`src/rtl/cmu_wbuf_if.sv`:
```
`default_nettype none
// ============================================================================
//  Module   : cmu_wbuf_if
//  Purpose  : Bundle of the cache-side and RAM-side signals of the posted
//             write buffer cmu_wbuf.
//  Signals  : c_*      cache request/response (cache is the requester)
//             m_*      RAM request/response (write buffer is the requester)
//             wb_empty flush-complete status
//             fwd_hit  read-served-from-buffer pulse
//  Modports : slave  - the write buffer's view
//             master - the environment's view (cache + RAM)
//  Revision : 1.0  initial release
// ============================================================================
interface cmu_wbuf_if;
   logic        c_cs;
   logic        c_we;
   logic [31:0] c_addr;
   logic [31:0] c_din;
   logic [31:0] c_dout;
   logic        c_ack;
   logic        m_cs;
   logic        m_we;
   logic [31:0] m_addr;
   logic [31:0] m_din;
   logic [31:0] m_dout;
   logic        m_ack;
   logic        wb_empty;
   logic        fwd_hit;

   modport slave (
      input  c_cs, c_we, c_addr, c_din, m_dout, m_ack,
      output c_dout, c_ack, m_cs, m_we, m_addr, m_din, wb_empty, fwd_hit
   );

   modport master (
      output c_cs, c_we, c_addr, c_din, m_dout, m_ack,
      input  c_dout, c_ack, m_cs, m_we, m_addr, m_din, wb_empty, fwd_hit
   );
endinterface
`default_nettype wire

```
`src/rtl/cmu_wbuf.sv`:
```
`default_nettype none
// ============================================================================
//  Module   : cmu_wbuf
//  Purpose  : Posted write buffer between the cache memory-side port and a
//             multi-cycle data RAM. Writes are acknowledged one cycle after
//             acceptance and drained to RAM oldest-first in the background.
//             Reads that hit a buffered write are served from the youngest
//             matching entry; reads that miss go to RAM ahead of drains.
//  Ports    : clk  - clock, rising edge
//             rst  - asynchronous, active-low reset
//             bus  - cmu_wbuf_if.slave (c_* cache port, m_* RAM port,
//                    wb_empty, fwd_hit); all outputs are registered
//  Params   : DEPTH - buffer entries (power of two, >= 2)
//             PTR_W - log2(DEPTH)
//  Revision : 1.0  initial release
// ============================================================================
module cmu_wbuf #(
   parameter int DEPTH = 4,
   parameter int PTR_W = 2
) (
   input  wire logic   clk,
   input  wire logic   rst,
   cmu_wbuf_if.slave   bus
);

   localparam int CNT_W = PTR_W + 1;
   localparam logic [CNT_W-1:0] C_DEPTH = CNT_W'(DEPTH);

   typedef enum logic [1:0] {
      ST_IDLE = 2'd0,
      ST_WR   = 2'd1,
      ST_RD   = 2'd2
   } state_t;

   // Control / output registers
   state_t             state_q,    state_d;
   logic [PTR_W-1:0]   wr_ptr_q,   wr_ptr_d;
   logic [PTR_W-1:0]   rd_ptr_q,   rd_ptr_d;
   logic [CNT_W-1:0]   count_q,    count_d;
   logic               rd_pend_q,  rd_pend_d;
   logic               c_ack_q,    c_ack_d;
   logic [31:0]        c_dout_q,   c_dout_d;
   logic               fwd_hit_q,  fwd_hit_d;
   logic               m_cs_q,     m_cs_d;
   logic               m_we_q,     m_we_d;
   logic [31:0]        m_addr_q,   m_addr_d;
   logic [31:0]        m_din_q,    m_din_d;
   logic               wb_empty_q, wb_empty_d;

   // Buffer storage (word address + data); contents need no reset because
   // validity is tracked solely by rd_ptr/count.
   logic [29:0]        ent_addr_q [DEPTH];
   logic [29:0]        ent_addr_d [DEPTH];
   logic [31:0]        ent_data_q [DEPTH];
   logic [31:0]        ent_data_d [DEPTH];

   logic               w_accept;
   logic               w_enq;
   logic               w_deq;
   logic               w_hit;
   logic [31:0]        w_hit_data;
   logic [PTR_W-1:0]   w_idx;

   // A request is looked at only while no ack is being presented (so the ack
   // cycle never re-accepts) and no earlier read miss is still outstanding.
   assign w_accept = bus.c_cs && !c_ack_q && !rd_pend_q;
   assign w_enq    = w_accept && bus.c_we && (count_q < C_DEPTH);
   assign w_deq    = (state_q == ST_WR) && bus.m_ack;

   // Forwarding search: walk valid entries oldest to youngest so the last
   // match (the youngest) wins. The head is still valid while it drains.
   always_comb begin
      w_hit      = 1'b0;
      w_hit_data = '0;
      w_idx      = '0;
      for (int i = 0; i < DEPTH; i++) begin
         w_idx = rd_ptr_q + PTR_W'(i);
         if ((CNT_W'(i) < count_q) && (ent_addr_q[w_idx] == bus.c_addr[31:2])) begin
            w_hit      = 1'b1;
            w_hit_data = ent_data_q[w_idx];
         end
      end
   end

   always_comb begin
      state_d    = state_q;
      rd_pend_d  = rd_pend_q;
      c_ack_d    = 1'b0;
      fwd_hit_d  = 1'b0;
      c_dout_d   = c_dout_q;
      m_cs_d     = m_cs_q;
      m_we_d     = m_we_q;
      m_addr_d   = m_addr_q;
      m_din_d    = m_din_q;
      ent_addr_d = ent_addr_q;
      ent_data_d = ent_data_q;

      // Pointers wrap naturally because DEPTH is a power of two.
      wr_ptr_d = wr_ptr_q + PTR_W'(w_enq);
      rd_ptr_d = rd_ptr_q + PTR_W'(w_deq);
      count_d  = count_q + CNT_W'(w_enq) - CNT_W'(w_deq);

      if (w_enq) begin
         ent_addr_d[wr_ptr_q] = bus.c_addr[31:2];
         ent_data_d[wr_ptr_q] = bus.c_din;
         c_ack_d              = 1'b1;
      end

      if (w_accept && !bus.c_we) begin
         if (w_hit) begin
            c_dout_d  = w_hit_data;
            c_ack_d   = 1'b1;
            fwd_hit_d = 1'b1;
         end else begin
            rd_pend_d = 1'b1;
         end
      end

      // RAM sequencer: a pending read outranks draining. A drain in flight
      // always completes before the read is issued.
      case (state_q)
         ST_IDLE: begin
            if (rd_pend_q) begin
               state_d  = ST_RD;
               m_cs_d   = 1'b1;
               m_we_d   = 1'b0;
               m_addr_d = bus.c_addr;
            end else if (count_q != '0) begin
               state_d  = ST_WR;
               m_cs_d   = 1'b1;
               m_we_d   = 1'b1;
               m_addr_d = {ent_addr_q[rd_ptr_q], 2'b00};
               m_din_d  = ent_data_q[rd_ptr_q];
            end
         end
         ST_WR: begin
            if (bus.m_ack) begin
               state_d = ST_IDLE;
               m_cs_d  = 1'b0;
               m_we_d  = 1'b0;
            end
         end
         ST_RD: begin
            if (bus.m_ack) begin
               state_d   = ST_IDLE;
               m_cs_d    = 1'b0;
               c_dout_d  = bus.m_dout;
               c_ack_d   = 1'b1;
               rd_pend_d = 1'b0;
            end
         end
         default: begin
            state_d = ST_IDLE;
            m_cs_d  = 1'b0;
            m_we_d  = 1'b0;
         end
      endcase

      wb_empty_d = (count_d == '0) && (state_d == ST_IDLE) && !rd_pend_d;
   end

   always_ff @(posedge clk or negedge rst) begin
      if (!rst) begin
         state_q    <= ST_IDLE;
         wr_ptr_q   <= '0;
         rd_ptr_q   <= '0;
         count_q    <= '0;
         rd_pend_q  <= 1'b0;
         c_ack_q    <= 1'b0;
         c_dout_q   <= '0;
         fwd_hit_q  <= 1'b0;
         m_cs_q     <= 1'b0;
         m_we_q     <= 1'b0;
         m_addr_q   <= '0;
         m_din_q    <= '0;
         wb_empty_q <= 1'b1;
      end else begin
         state_q    <= state_d;
         wr_ptr_q   <= wr_ptr_d;
         rd_ptr_q   <= rd_ptr_d;
         count_q    <= count_d;
         rd_pend_q  <= rd_pend_d;
         c_ack_q    <= c_ack_d;
         c_dout_q   <= c_dout_d;
         fwd_hit_q  <= fwd_hit_d;
         m_cs_q     <= m_cs_d;
         m_we_q     <= m_we_d;
         m_addr_q   <= m_addr_d;
         m_din_q    <= m_din_d;
         wb_empty_q <= wb_empty_d;
      end
   end

   always_ff @(posedge clk) begin
      ent_addr_q <= ent_addr_d;
      ent_data_q <= ent_data_d;
   end

   assign bus.c_ack    = c_ack_q;
   assign bus.c_dout   = c_dout_q;
   assign bus.fwd_hit  = fwd_hit_q;
   assign bus.m_cs     = m_cs_q;
   assign bus.m_we     = m_we_q;
   assign bus.m_addr   = m_addr_q;
   assign bus.m_din    = m_din_q;
   assign bus.wb_empty = wb_empty_q;

endmodule
`default_nettype wire

```
`src/flat_wrapper.sv`:
```
// flat-port wrapper written by rule: the top's interface ports become plain ports
module cmu_wbuf_flat 
#(
   parameter int DEPTH = 4,
   parameter int PTR_W = 2
)
  (clk, rst, bus_c_cs, bus_c_we, bus_c_addr, bus_c_din, bus_m_dout, bus_m_ack, bus_c_dout, bus_c_ack, bus_m_cs, bus_m_we, bus_m_addr, bus_m_din, bus_wb_empty, bus_fwd_hit);
  cmu_wbuf_if bus_i ();
  input  wire logic clk;
  input  wire logic rst;
  input wire logic [$bits(bus_i.c_cs)-1:0] bus_c_cs;
  input wire logic [$bits(bus_i.c_we)-1:0] bus_c_we;
  input wire logic [$bits(bus_i.c_addr)-1:0] bus_c_addr;
  input wire logic [$bits(bus_i.c_din)-1:0] bus_c_din;
  input wire logic [$bits(bus_i.m_dout)-1:0] bus_m_dout;
  input wire logic [$bits(bus_i.m_ack)-1:0] bus_m_ack;
  output wire logic [$bits(bus_i.c_dout)-1:0] bus_c_dout;
  output wire logic [$bits(bus_i.c_ack)-1:0] bus_c_ack;
  output wire logic [$bits(bus_i.m_cs)-1:0] bus_m_cs;
  output wire logic [$bits(bus_i.m_we)-1:0] bus_m_we;
  output wire logic [$bits(bus_i.m_addr)-1:0] bus_m_addr;
  output wire logic [$bits(bus_i.m_din)-1:0] bus_m_din;
  output wire logic [$bits(bus_i.wb_empty)-1:0] bus_wb_empty;
  output wire logic [$bits(bus_i.fwd_hit)-1:0] bus_fwd_hit;
  assign bus_i.c_cs = bus_c_cs;
  assign bus_i.c_we = bus_c_we;
  assign bus_i.c_addr = bus_c_addr;
  assign bus_i.c_din = bus_c_din;
  assign bus_i.m_dout = bus_m_dout;
  assign bus_i.m_ack = bus_m_ack;
  assign bus_c_dout = bus_i.c_dout;
  assign bus_c_ack = bus_i.c_ack;
  assign bus_m_cs = bus_i.m_cs;
  assign bus_m_we = bus_i.m_we;
  assign bus_m_addr = bus_i.m_addr;
  assign bus_m_din = bus_i.m_din;
  assign bus_wb_empty = bus_i.wb_empty;
  assign bus_fwd_hit = bus_i.fwd_hit;
  cmu_wbuf #(.DEPTH(DEPTH), .PTR_W(PTR_W)) u_core (.clk(clk), .rst(rst), .bus(bus_i));
endmodule
```
`config.mk`:
```
export PLATFORM = asap7
export DESIGN_NAME = cmu_wbuf_flat
export DESIGN_NICKNAME = d
export VERILOG_FILES = /design/src/rtl/cmu_wbuf_if.sv /design/src/rtl/cmu_wbuf.sv /design/src/flat_wrapper.sv
export SDC_FILE = /design/constraint.sdc
export NUM_CORES = 1
export LEC_CHECK = 0
export ABC_CLOCK_PERIOD_IN_PS = 410
export BUFFER_PORTS_ARGS = -buffer_cell BUFx2_ASAP7_75t_R
export CAP_MARGIN = 20
export CORE_UTILIZATION = 60
export CORNER = BC
export DETAILED_ROUTE_END_ITERATION = 12
export PLACE_DENSITY = 0.88
export SLEW_MARGIN = 10
export SYNTH_ARGS = -nofsm -noshare
export SYNTH_HDL_FRONTEND = slang
export SYNTH_SLANG_ARGS = --single-unit
```
`constraint.sdc`:
```
# times in ps, capacitances in fF
create_clock -name clk -period 410 [get_ports clk]
set_input_delay 82 -clock clk [delete_from_list [all_inputs] [get_ports clk]]
set_output_delay 82 -clock clk [all_outputs]
set_load 2 [all_outputs]
```
==> results.yml, run 1 <==
finish:
  nets: 3550
  area_growth_pct: 7.30
  fillCellCount: 3360
  stdcell_count: 3698
  diodes: 0
  drive_gt1_share_pct: 31.8
power:
  power_density_nw_per_um2: 29000
  max-vdd-ir-drop_uv: 9290
  power.leakage_nw: 251
synthesis:
  synth_cell_type_count: 47
  ys_ff_latch: 359
  synth.most_common_cell: "AO21x1"
  synth_flop_cell: "DFFHQNx1"
  yosys_warnings: 1
  syn_inst: 3267
  ys_seq_area_share_pct: 29.2
  synth_xor_area_share_pct: 2.58
  synthTopCellsByArea: "DFFHQNx1 (18%), AO21x1 (11%), DFFASRHQNx1 (11%)"
  syn_area_sq_um: 391
  synth_compound_area_share_pct: 33.0
  synth_area_per_cell_sq_um: 0.120
  async_reset_ff_share_pct: 30.9
  synth_comb_area_leader: "compound AO/OA/AOI/OAI gates"
  yosys.area_share.simple_pct: 26.7
  netlist.area_leader.share_pct: 18.5
  synth_fa_ha_area_share_pct: 0.0857
  synthTopCellsByCount: "AO21x1 (502), NOR2x1 (351), NAND2x1 (255), BUFx2 (250), DFFHQNx1 (248)"
  post-synth-top-area-cell: "DFFHQNx1"
routing:
  wire_per_inst_um: 2.71
  drc: 0
  ant_nets: 0
  first_pass_iters: 5
  wl_m4_um: 1720
  vias: 31600
  wl_m3_um: 4790
  post_drt_via_cell_ratio: 8.56
  wl_m2_um: 3050
  wl_um: 10000
  drtIter0Drc: 1067
worst_setup_path:
  reg2reg_from: "u_core.rd_ptr_q[1]"
  crit_start: "u_core.rd_ptr_q[1]"
  cp_max_fo: 29
  endpoint_kind: "flip-flop"
  critPathArrivalTime_ps: 473
  required_ps: 471
  crit_path_cell_trace: "BUFx6f -> BUFx6f -> BUFx3 -> AND2x2 -> AO21x1 -> NAND2x1 -> OA21x2 -> XNOR2x2 -> OR5x2 -> BUFx4f -> OR4x1 -> OA211x2 -> OA31x2 -> AO221x1"
  crit_type: "reg2reg"
  cpMostUsedCell: "BUFx6f"
  slowest_delay_ps: 51
  cp_slowest_cell: "DFFASRHQNx1"
  startpoint_type: "flip-flop"
die:
  placeableCoreArea_sq_um: 647
  die_h_um: 27.5
  die_area_sq_um: 759
  ios: 202
  die_w_um: 27.5
  initial_core_util_pct: 60.5
  rows: 94
sta:
  relSlewSlack_pct: 29.5
  grt_setup_unrepaired: "yes"
  finalCritPeriodShare_pct: 100
  min_period_ps: 412
  finalSetupViolations: 4
  slew_violations: 0
  fin_skew_ps: 8.39
  final-hold-violation-count: 0
  tightest_slew_ps: 226
  worst_slack_ps: -1.70
  clock.fmax_mhz: 2430
clock_network:
  cts_tree: "done"
  path_clk_slew_ps: 14
  root_buffer: "BUFx8"
  cts_buffer_depth: 3
  cts_buffers: 20
  htree_levels: 1
  clock-sinks: 359
  clock_latency_ps: 73
status:
  violations: "setup timing"
  status: "finished, violations left"
global_route:
  first_global_vias: 27200
  grtUsageTotal_pct: 15.1
  overflow: 0
  grt_pass1_wl_um: 14800
  grt_max_degree: 133
min_path:
  holdCritPathClass: "in2async"
place:
  port_buffers: 201
  hpwlAfterDp_um: 7480
  routabilityCongestion: 0.759
  dp_cells: 3650
  pre_cts_slack_ps: 15.1
job:
  max_cap_violations: 0
-- where the power goes --
| group | leakage [nW] | internal, mW | switching, mW |
|---|---|---|---|
| logic | 194 | 3.95 | 4.07 |
| clock network | 7.87 | 0.523 | 0.484 |
| registers | 49.3 | 2.48 | 0.679 |
-- flip-flops by register name, summed over array words and instances, names as in the netlist, 2 cells and up --
signal	flops
u_core.ent_data_q	128
u_core.ent_addr_q	120
u_core.bus.m_din	32
u_core.bus.c_dout	32
u_core.count_q	3
u_core.wr_ptr_q	2
u_core.state_q	2
u_core.rd_ptr_q	2
u_core.bus.m_addr	32
-- repair_timing --
| action | 4_1_cts | 5_1_grt |
|---|---|---|
| endpoints found under the setup margin | 0 | 30 |
| hold buffers | 0 | 0 |
| setup buffers | 0 | 9 |
| resized for setup | 0 | 36 |
-- logic make-up (layout without fill, tap and decap cells) --
family / count (synthesis) / in the layout
AO/OA/AOI/OAI: 1174 / 1174
AND/OR/NAND/NOR: 1150 / 1150
buffers and inverters: 518 / 603
flip-flops: 359 / 359
XOR/XNOR: 63 / 63
adder cells (fa/ha/maj): 2 / 2
other: 1 / 111
-- area by class of cell --
type                    count  area (sq um)  area share (%)
clock inverters             7         0.773           0.184
well taps                 236          6.88            1.64
repair buffers            328          29.7            7.07
clock buffers              29          7.54            1.79
flip-flops and latches    359           114            27.2
multi-input cells        2389           245            58.4
inverters                 239          10.8            2.56
tie cells                 111          4.86            1.16
-- final timing paths --
kind / to / slack [ps] / cells past startpoint
min reg2reg: u_core.bus.m_addr[28] / 39 / 1
max: u_core.bus.c_dout[8] / -2 / 14
min in group clk: u_core.bus.m_addr[1] / 22 / 2
min: u_core.bus.c_dout[13] / 14 / 1
max reg2reg: u_core.bus.c_dout[8] / -2 / 14
max in group asynchronous: u_core.bus.m_addr[10] / 309 / 2
-- worst max-delay path: cells and delay by family (launching register included) --
family / cells / cell delay [ps]
flops: 1 / 51
xor+xnor: 1 / 28
simple gates: 4 / 101
compound gates: 5 / 104
buf+inv: 4 / 91
-- per-stage QoR --
step,util [%],area [sq um],total power [mW],TNS [ps],hold WS (ps)
3_5_place_dp,63.2,409,10.9,0,38.3
3_3_place_gp,63.2,409,10.9,0,38.0
5_1_grt,64.9,420,12.5,-19.3,16.7
4_1_cts,64.5,417,11.9,0,15.5
6_report,64.9,420,12.2,-3.38,13.7
2_1_floorplan,-,396,9.92,0,36.9
-- cell usage in the layout, fill, tap and decap left out, drive strengths merged, types with 56 or more instances in the layout --
cell type,count
XNOR2,56
NOR2,351
AOI21,71
AO21,506
NAND2,256
OA21,158
DFFHQN,248
OA211,163
DFFASRHQN,111
BUF,357
TIEHI,111
INV,244
AND2,243
OR4,66
OR3,58
-- metal layers --
layer	share of wire (%)	up-vias	global-route usage, %
M1	-	11600	-
M2	30	16600	33.3
M3	48	2914	30.8
M4	17	456	5.50
M5	4.4	27	3.92
M6	0.12	0	0
M7	0	-	0
Power figures use the tool's default switching activity.
==> inputs of run 2 (changes only) <==
--- a/config.mk
+++ b/config.mk
@@ -5,6 +5,7 @@
 export SDC_FILE = /design/constraint.sdc
 export NUM_CORES = 1
 export LEC_CHECK = 0
+export ABC_AREA = 1
 export ABC_CLOCK_PERIOD_IN_PS = 410
 export BUFFER_PORTS_ARGS = -buffer_cell BUFx2_ASAP7_75t_R
 export CAP_MARGIN = 20
==> run 2 against run 1 <==
- the flow still finishes with violations (setup timing)
- clock power about the same
- hold slack improved by 7.3 ps
- cell count increased by 28%
- sequential power increased by 2%
- synthesized cell count increased by 31%
- clock-buffer cell count decreased by 2
- first-iteration DRC count decreased by 24%
- combinational power increased by 38%
- total power increased by 26%
==> results.yml, run 2 <==
worst_setup_path:
  endpoint_kind: "flip-flop"
  crit_type: "reg2reg"
  critPathArrivalTime_ps: 473
  cp_max_fo: 54
  required_ps: 466
  startpoint_type: "flip-flop"
routing:
  vias: 36700
  first_pass_iters: 4
  drtIter0Drc: 806
  wire_per_inst_um: 2.57
  drc: 0
  post_drt_via_cell_ratio: 7.78
  wl_m3_um: 5900
  wl_m2_um: 3790
  wl_m4_um: 2070
  ant_nets: 0
  wl_um: 12100
global_route:
  grtUsageTotal_pct: 15.8
  first_global_vias: 32200
  grt_pass1_wl_um: 18000
  grt_max_degree: 94
  overflow: 0
synthesis:
  netlist.area_leader.share_pct: 16.7
  synth_flop_cell: "DFFHQNx1"
  synthTopCellsByArea: "NOR2x1 (17%), DFFHQNx1 (15%), NAND2x1 (12%)"
  yosys_warnings: 1
  syn_area_sq_um: 473
  synth_area_per_cell_sq_um: 0.111
  synth_cell_type_count: 31
  syn_inst: 4269
  post-synth-top-area-cell: "NOR2x1"
  synthTopCellsByCount: "NOR2x1 (902), NAND2x1 (675), AO21x1 (539), AOI21x1 (408), INVx1 (374)"
  synth.most_common_cell: "NOR2x1"
  ys_seq_area_share_pct: 24.2
  async_reset_ff_share_pct: 30.9
  ys_ff_latch: 359
clock_network:
  clock-sinks: 359
  root_buffer: "BUFx8"
  cts_tree: "done"
  path_clk_slew_ps: 16
  cts_buffers: 21
  cts_buffer_depth: 3
  clock_latency_ps: 75
  htree_levels: 1
finish:
  layout_common_cells: "NOR2x1 (896), NAND2x1 (675), AO21x1 (539)"
  final_util_pct: 64.5
  fillCellCount: 3980
  largest_register_ffs: 128
  drive_gt1_share_pct: 13.7
  diodes: 0
  regMostFlops: "u_core.ent_data_q"
  multi_input_area_sq_um: 321
  final_common_cell: "NOR2x1"
  largestRegisters: "u_core.ent_data_q (128), u_core.ent_addr_q (120)"
  seqCellArea_sq_um: 114
  area_growth_pct: 6.28
  nets: 4553
sta:
  fin_skew_ps: 9.64
  min_period_ps: 417
  tightest_slew_ps: 230
  clock.fmax_mhz: 2400
  finalSetupViolations: 26
  finalCritPeriodShare_pct: 102
  final-hold-violation-count: 0
  fin_setup_tns_ps: -88.9
  relSlewSlack_pct: 28.2
  worst_slack_ps: -7.39
  slew_violations: 0
status:
  status: "finished, violations left"
  violations: "setup timing"
place:
  hpwlAfterDp_um: 9520
  port_buffers: 201
  routabilityCongestion: 0.666
  pre_cts_slack_ps: 15.4
power:
  max-vdd-ir-drop_uv: 13700
  power.leakage_nw: 297
  p_total_mw: 15.4
  power_density_nw_per_um2: 30500
job:
  max_cap_violations: 0
die:
  placeableCoreArea_sq_um: 779
  initial_core_util_pct: 60.7
  die_area_sq_um: 905
  ios: 202
  rows: 103
  die_h_um: 30.1
  die_w_um: 30.1
min_path:
  holdCritPathClass: "in2reg"
## run 2: critical path, cell delays in order, from the launching register on
cell and delay (ps):
DFFASRHQNx1 40, BUFx3 19, BUFx6f 20, AOI21x1 51
OAI21x1 16, NAND2x1 15, NOR2x1 9, NAND2x1 11
NOR2x1 11, NAND2x1 14, NOR2x1 20, INVx1 14
NAND2x1 9, OAI21x1 13, BUFx6f 21, AOI21x1 14
AOI21x1 12
## run 2: metrics by stage
stage          hold WS (ps)  area [sq um]  cells
2_1_floorplan          36.9           478   4379
3_3_place_gp           38.5           493   4669
3_5_place_dp           38.5           493   4669
4_1_cts                16.3           501   4707
5_1_grt                18.0           503   4724
6_report               21.1           503   4724
## run 2: worst paths after layout
kind | cells after the start | to | start | slack [ps]
max in group asynchronous | 2 | u_core.bus.m_din[8] | rst | 299
min reg2reg | 1 | u_core.bus.m_addr[30] | u_core.bus.m_addr[30] | 38
max | 16 | u_core.bus.c_dout[22] | u_core.rd_ptr_q[1] | -7
min in group asynchronous | 1 | u_core.bus.m_addr[10] | rst | 25
min | 2 | u_core.bus.m_addr[1] | bus_c_addr[1] | 21
max reg2reg | 16 | u_core.bus.c_dout[22] | u_core.rd_ptr_q[1] | -7
## run 2: cell type report
class,instances,share of cell area [%]
Tie cell,111,0.965
Multi-Input combinational cell,3245,63.7
Clock buffer,27,1.38
Timing Repair Buffer,337,6.11
Sequential cell,359,22.7
Inverter,376,3.29
Tap cell,258,1.50
Clock inverter,11,0.270
## run 2: power by group
part           internal, mW  switching, mW  total (mW)  leakage, nW
Clock                 0.493          0.517        1.01         7.73
Combinational          4.32           6.81        11.1          240
Sequential             2.48          0.730        3.22         48.6
Total                  7.30           8.06        15.4          297
## run 2: metal layers
metal	global-route usage, %	vias to the layer above	part of all wire [%]
M7	0	-	0
M1	-	13900	-
M5	3.10	8	3.0
M6	0	0	0.041
M2	36.2	19600	31
M4	5.15	249	17
M3	32.4	2983	49
## run 2: logic make-up (layout without fill, tap and decap cells)
family                   count (synthesis)  in the layout  share of synthesized area (%)
AO/OA/AOI/OAI                         1321           1321                           29.5
XOR/XNOR                                39             39                           1.32
adder cells (fa/ha/maj)                  1              1                         0.0431
buffers and inverters                  664            751                           8.16
flip-flops                             359            359                           24.2
other                                    1            111                        0.00924
AND/OR/NAND/NOR                       1884           1884                           36.8
## run 2: timing repair
item | in CTS | in global routing
setup buffers | 0 | 16
setup endpoints to repair | 0 | 36
hold buffers | 0 | 0
gates resized for setup | 0 | 10
==> inputs of run 3 (changes only) <==
--- a/config.mk
+++ b/config.mk
@@ -9,10 +9,10 @@
 export ABC_CLOCK_PERIOD_IN_PS = 410
 export BUFFER_PORTS_ARGS = -buffer_cell BUFx2_ASAP7_75t_R
 export CAP_MARGIN = 20
-export CORE_UTILIZATION = 60
+export CORE_UTILIZATION = 55
 export CORNER = BC
 export DETAILED_ROUTE_END_ITERATION = 12
-export PLACE_DENSITY = 0.88
+export PLACE_DENSITY = 0.82
 export SLEW_MARGIN = 10
 export SYNTH_ARGS = -nofsm -noshare
 export SYNTH_HDL_FRONTEND = slang
==> run 3 against run 2 <==
- the run now ends clean
- fmax increased by 2.6%
- routed wire length increased by 3.1%
- die area increased by 8.5%
==> results.yml, run 3 (synthesized netlist as in run 2, its figures left out) <==
place:
  dp_cells: 4701
  routabilityCongestion: 0.680
  hpwlAfterDp_um: 9710
  port_buffers: 201
clock_network:
  clock-sinks: 359
  cts_buffer_depth: 3
  path_clk_slew_ps: 15
  cts_buffers: 21
  cts_tree: "done"
  root_buffer: "BUFx8"
  hold_buffers: 0
  htree_levels: 1
  clock_latency_ps: 77
worst_setup_path:
  startpoint_type: "flip-flop"
  r2r-end: "u_core.bus.c_dout[14]"
  endpoint_kind: "flip-flop"
  cpMostUsedCell: "NAND2x1"
  reg2reg_from: "u_core.rd_ptr_q[0]"
  crit_path_cell_trace: "BUFx6f -> BUFx6f -> NAND2x1 -> OAI21x1 -> NOR2x1 -> OAI21x1 -> BUFx3 -> NAND2x1 -> NOR2x1 -> NAND2x1 -> NOR2x1 -> NAND2x1 -> NOR2x1 -> BUFx3 -> NAND2x1 -> AOI21x1 -> OAI21x1 -> AOI21x1"
  slowest_delay_ps: 70
  cp_slowest_cell: "DFFASRHQNx1"
  r2r_cells: 18
  required_ps: 475
  critPathArrivalTime_ps: 472
  crit_type: "reg2reg"
  cp_max_fo: 18
  rrSetupSlack_ps: 3
finish:
  diodes: 0
  final_common_cell: "NOR2x1"
  drive_gt1_share_pct: 14.4
  regMostFlops: "u_core.ent_data_q"
  stdcell_count: 4768
  largestRegisters: "u_core.ent_data_q (128), u_core.ent_addr_q (120)"
  area_growth_pct: 7.28
  nets: 4584
  layout_common_cells: "NOR2x1 (897), NAND2x1 (672), AO21x1 (539)"
  largest_register_ffs: 128
global_route:
  grt_pass1_wl_um: 18200
  grtUsagem2_pct: 34.9
  grtUsageTotal_pct: 14.8
  busiest_layer: "M2"
  grt_use_m3_pct: 30.2
  overflow: 0
  use_m4_pct: 4.63
  first_global_vias: 31800
  grt_max_degree: 97
sta:
  tightest_slew_ps: 202
  final-hold-violation-count: 0
  finalCritPeriodShare_pct: 99.2
  finalSetupViolations: 0
  relSlewSlack_pct: 36.8
  clock.fmax_mhz: 2460
  min_period_ps: 407
  fin_skew_ps: 10.7
  grt_setup_unrepaired: "yes"
  slew_violations: 0
  fin_setup_tns_ps: 0
routing:
  ant_nets: 0
  wl_um: 12500
  vias: 36600
  drtIter0Drc: 683
  first_pass_iters: 4
  wire_per_inst_um: 2.62
  post_drt_via_cell_ratio: 7.67
  drc: 0
job:
  max_cap_violations: 0
die:
  placeableCoreArea_sq_um: 853
  rows: 108
  die_w_um: 31.3
  die_area_sq_um: 982
  die_h_um: 31.3
  initial_core_util_pct: 55.4
  ios: 202
power:
  max-vdd-ir-drop_uv: 11600
  power_density_nw_per_um2: 30500
  power.leakage_nw: 301
min_path:
  holdCritPathClass: "in2reg"
  hold_path_depth: 2
  min_to: "u_core.bus.m_addr[1]"
  hp-start: "bus_c_addr[1]"
status:
  status: "finished clean"
run 3: cell types whose count changed in the layout (fill, tap and decap cells not counted), sizes merged:
cell,before,now
INV,386,384
BUF,364,397
run 3: how the worst max path moves through the flow:
stage                            start                     to  cells after the start
floorplan           u_core.rd_ptr_q[0]  u_core.bus.c_dout[17]                     18
global placement    u_core.rd_ptr_q[1]  u_core.bus.c_dout[14]                     16
detailed placement  u_core.rd_ptr_q[1]  u_core.bus.c_dout[14]                     16
CTS                 u_core.rd_ptr_q[0]   u_core.bus.c_dout[2]                     19
global route        u_core.rd_ptr_q[0]  u_core.bus.c_dout[12]                     18
finish              u_core.rd_ptr_q[0]  u_core.bus.c_dout[14]                     18
run 3: area by class of cell:
type | count | area [sq um]
well taps | 271 | 7.90
tie cells | 111 | 4.86
repair buffers | 367 | 34.6
clock inverters | 8 | 1.06
clock buffers | 30 | 7.60
fillers | 4481 | 346
repair inverters | 1 | 0.0875
inverters | 376 | 16.6
flip-flops and latches | 359 | 114
multi-input cells | 3245 | 321
run 3: stage by stage:
| step | setup WS (ps) | util [%] | hold slack (ps) | cell area [sq um] | power [mW] |
|---|---|---|---|---|---|
| after floorplan | 72.3 | - | 36.9 | 478 | 12.7 |
| after global routing | -0.838 | 59.5 | 13.3 | 508 | 15.9 |
| after CTS | 5.33 | 58.9 | 8.69 | 503 | 15.2 |
| final | 3.22 | 59.5 | 17.4 | 508 | 15.5 |
| after detailed placement | 5.03 | 57.9 | 38.5 | 494 | 14.2 |
| after global placement | 4.89 | 57.9 | 38.6 | 494 | 14.1 |
run 3: repair_timing:
action                                  in CTS  in global routing
pin swaps                                    0                 20
hold endpoints to repair                     0                  0
gates cloned                                 0                  8
endpoints found under the setup margin      13                 36
setup buffers                                0                 21
resized for setup                            0                 42
run 3: worst max-delay path: cells and delay by family (launching register included):
kind,cells,cell delay (ps)
flip-flops,1,70
AO/OA/AOI/OAI,5,66
AND/OR/NAND/NOR,9,119
buffers and inverters,4,105
run 3: power by group:
part	internal, mW	switching (mW)	total, mW
registers	2.48	0.742	3.23
logic	4.37	6.83	11.2
clock network	0.535	0.507	1.04
total	7.39	8.08	15.5
run 3: metal layers:
| metal | wire length (um) | vias up |
|---|---|---|
| M7 | 0 | - |
| M3 | 6000 | 2829 |
| M1 | - | 14000 |
| M6 | 8 | 0 |
| M5 | 327 | 6 |
| M2 | 4090 | 19500 |
| M4 | 2070 | 228 |
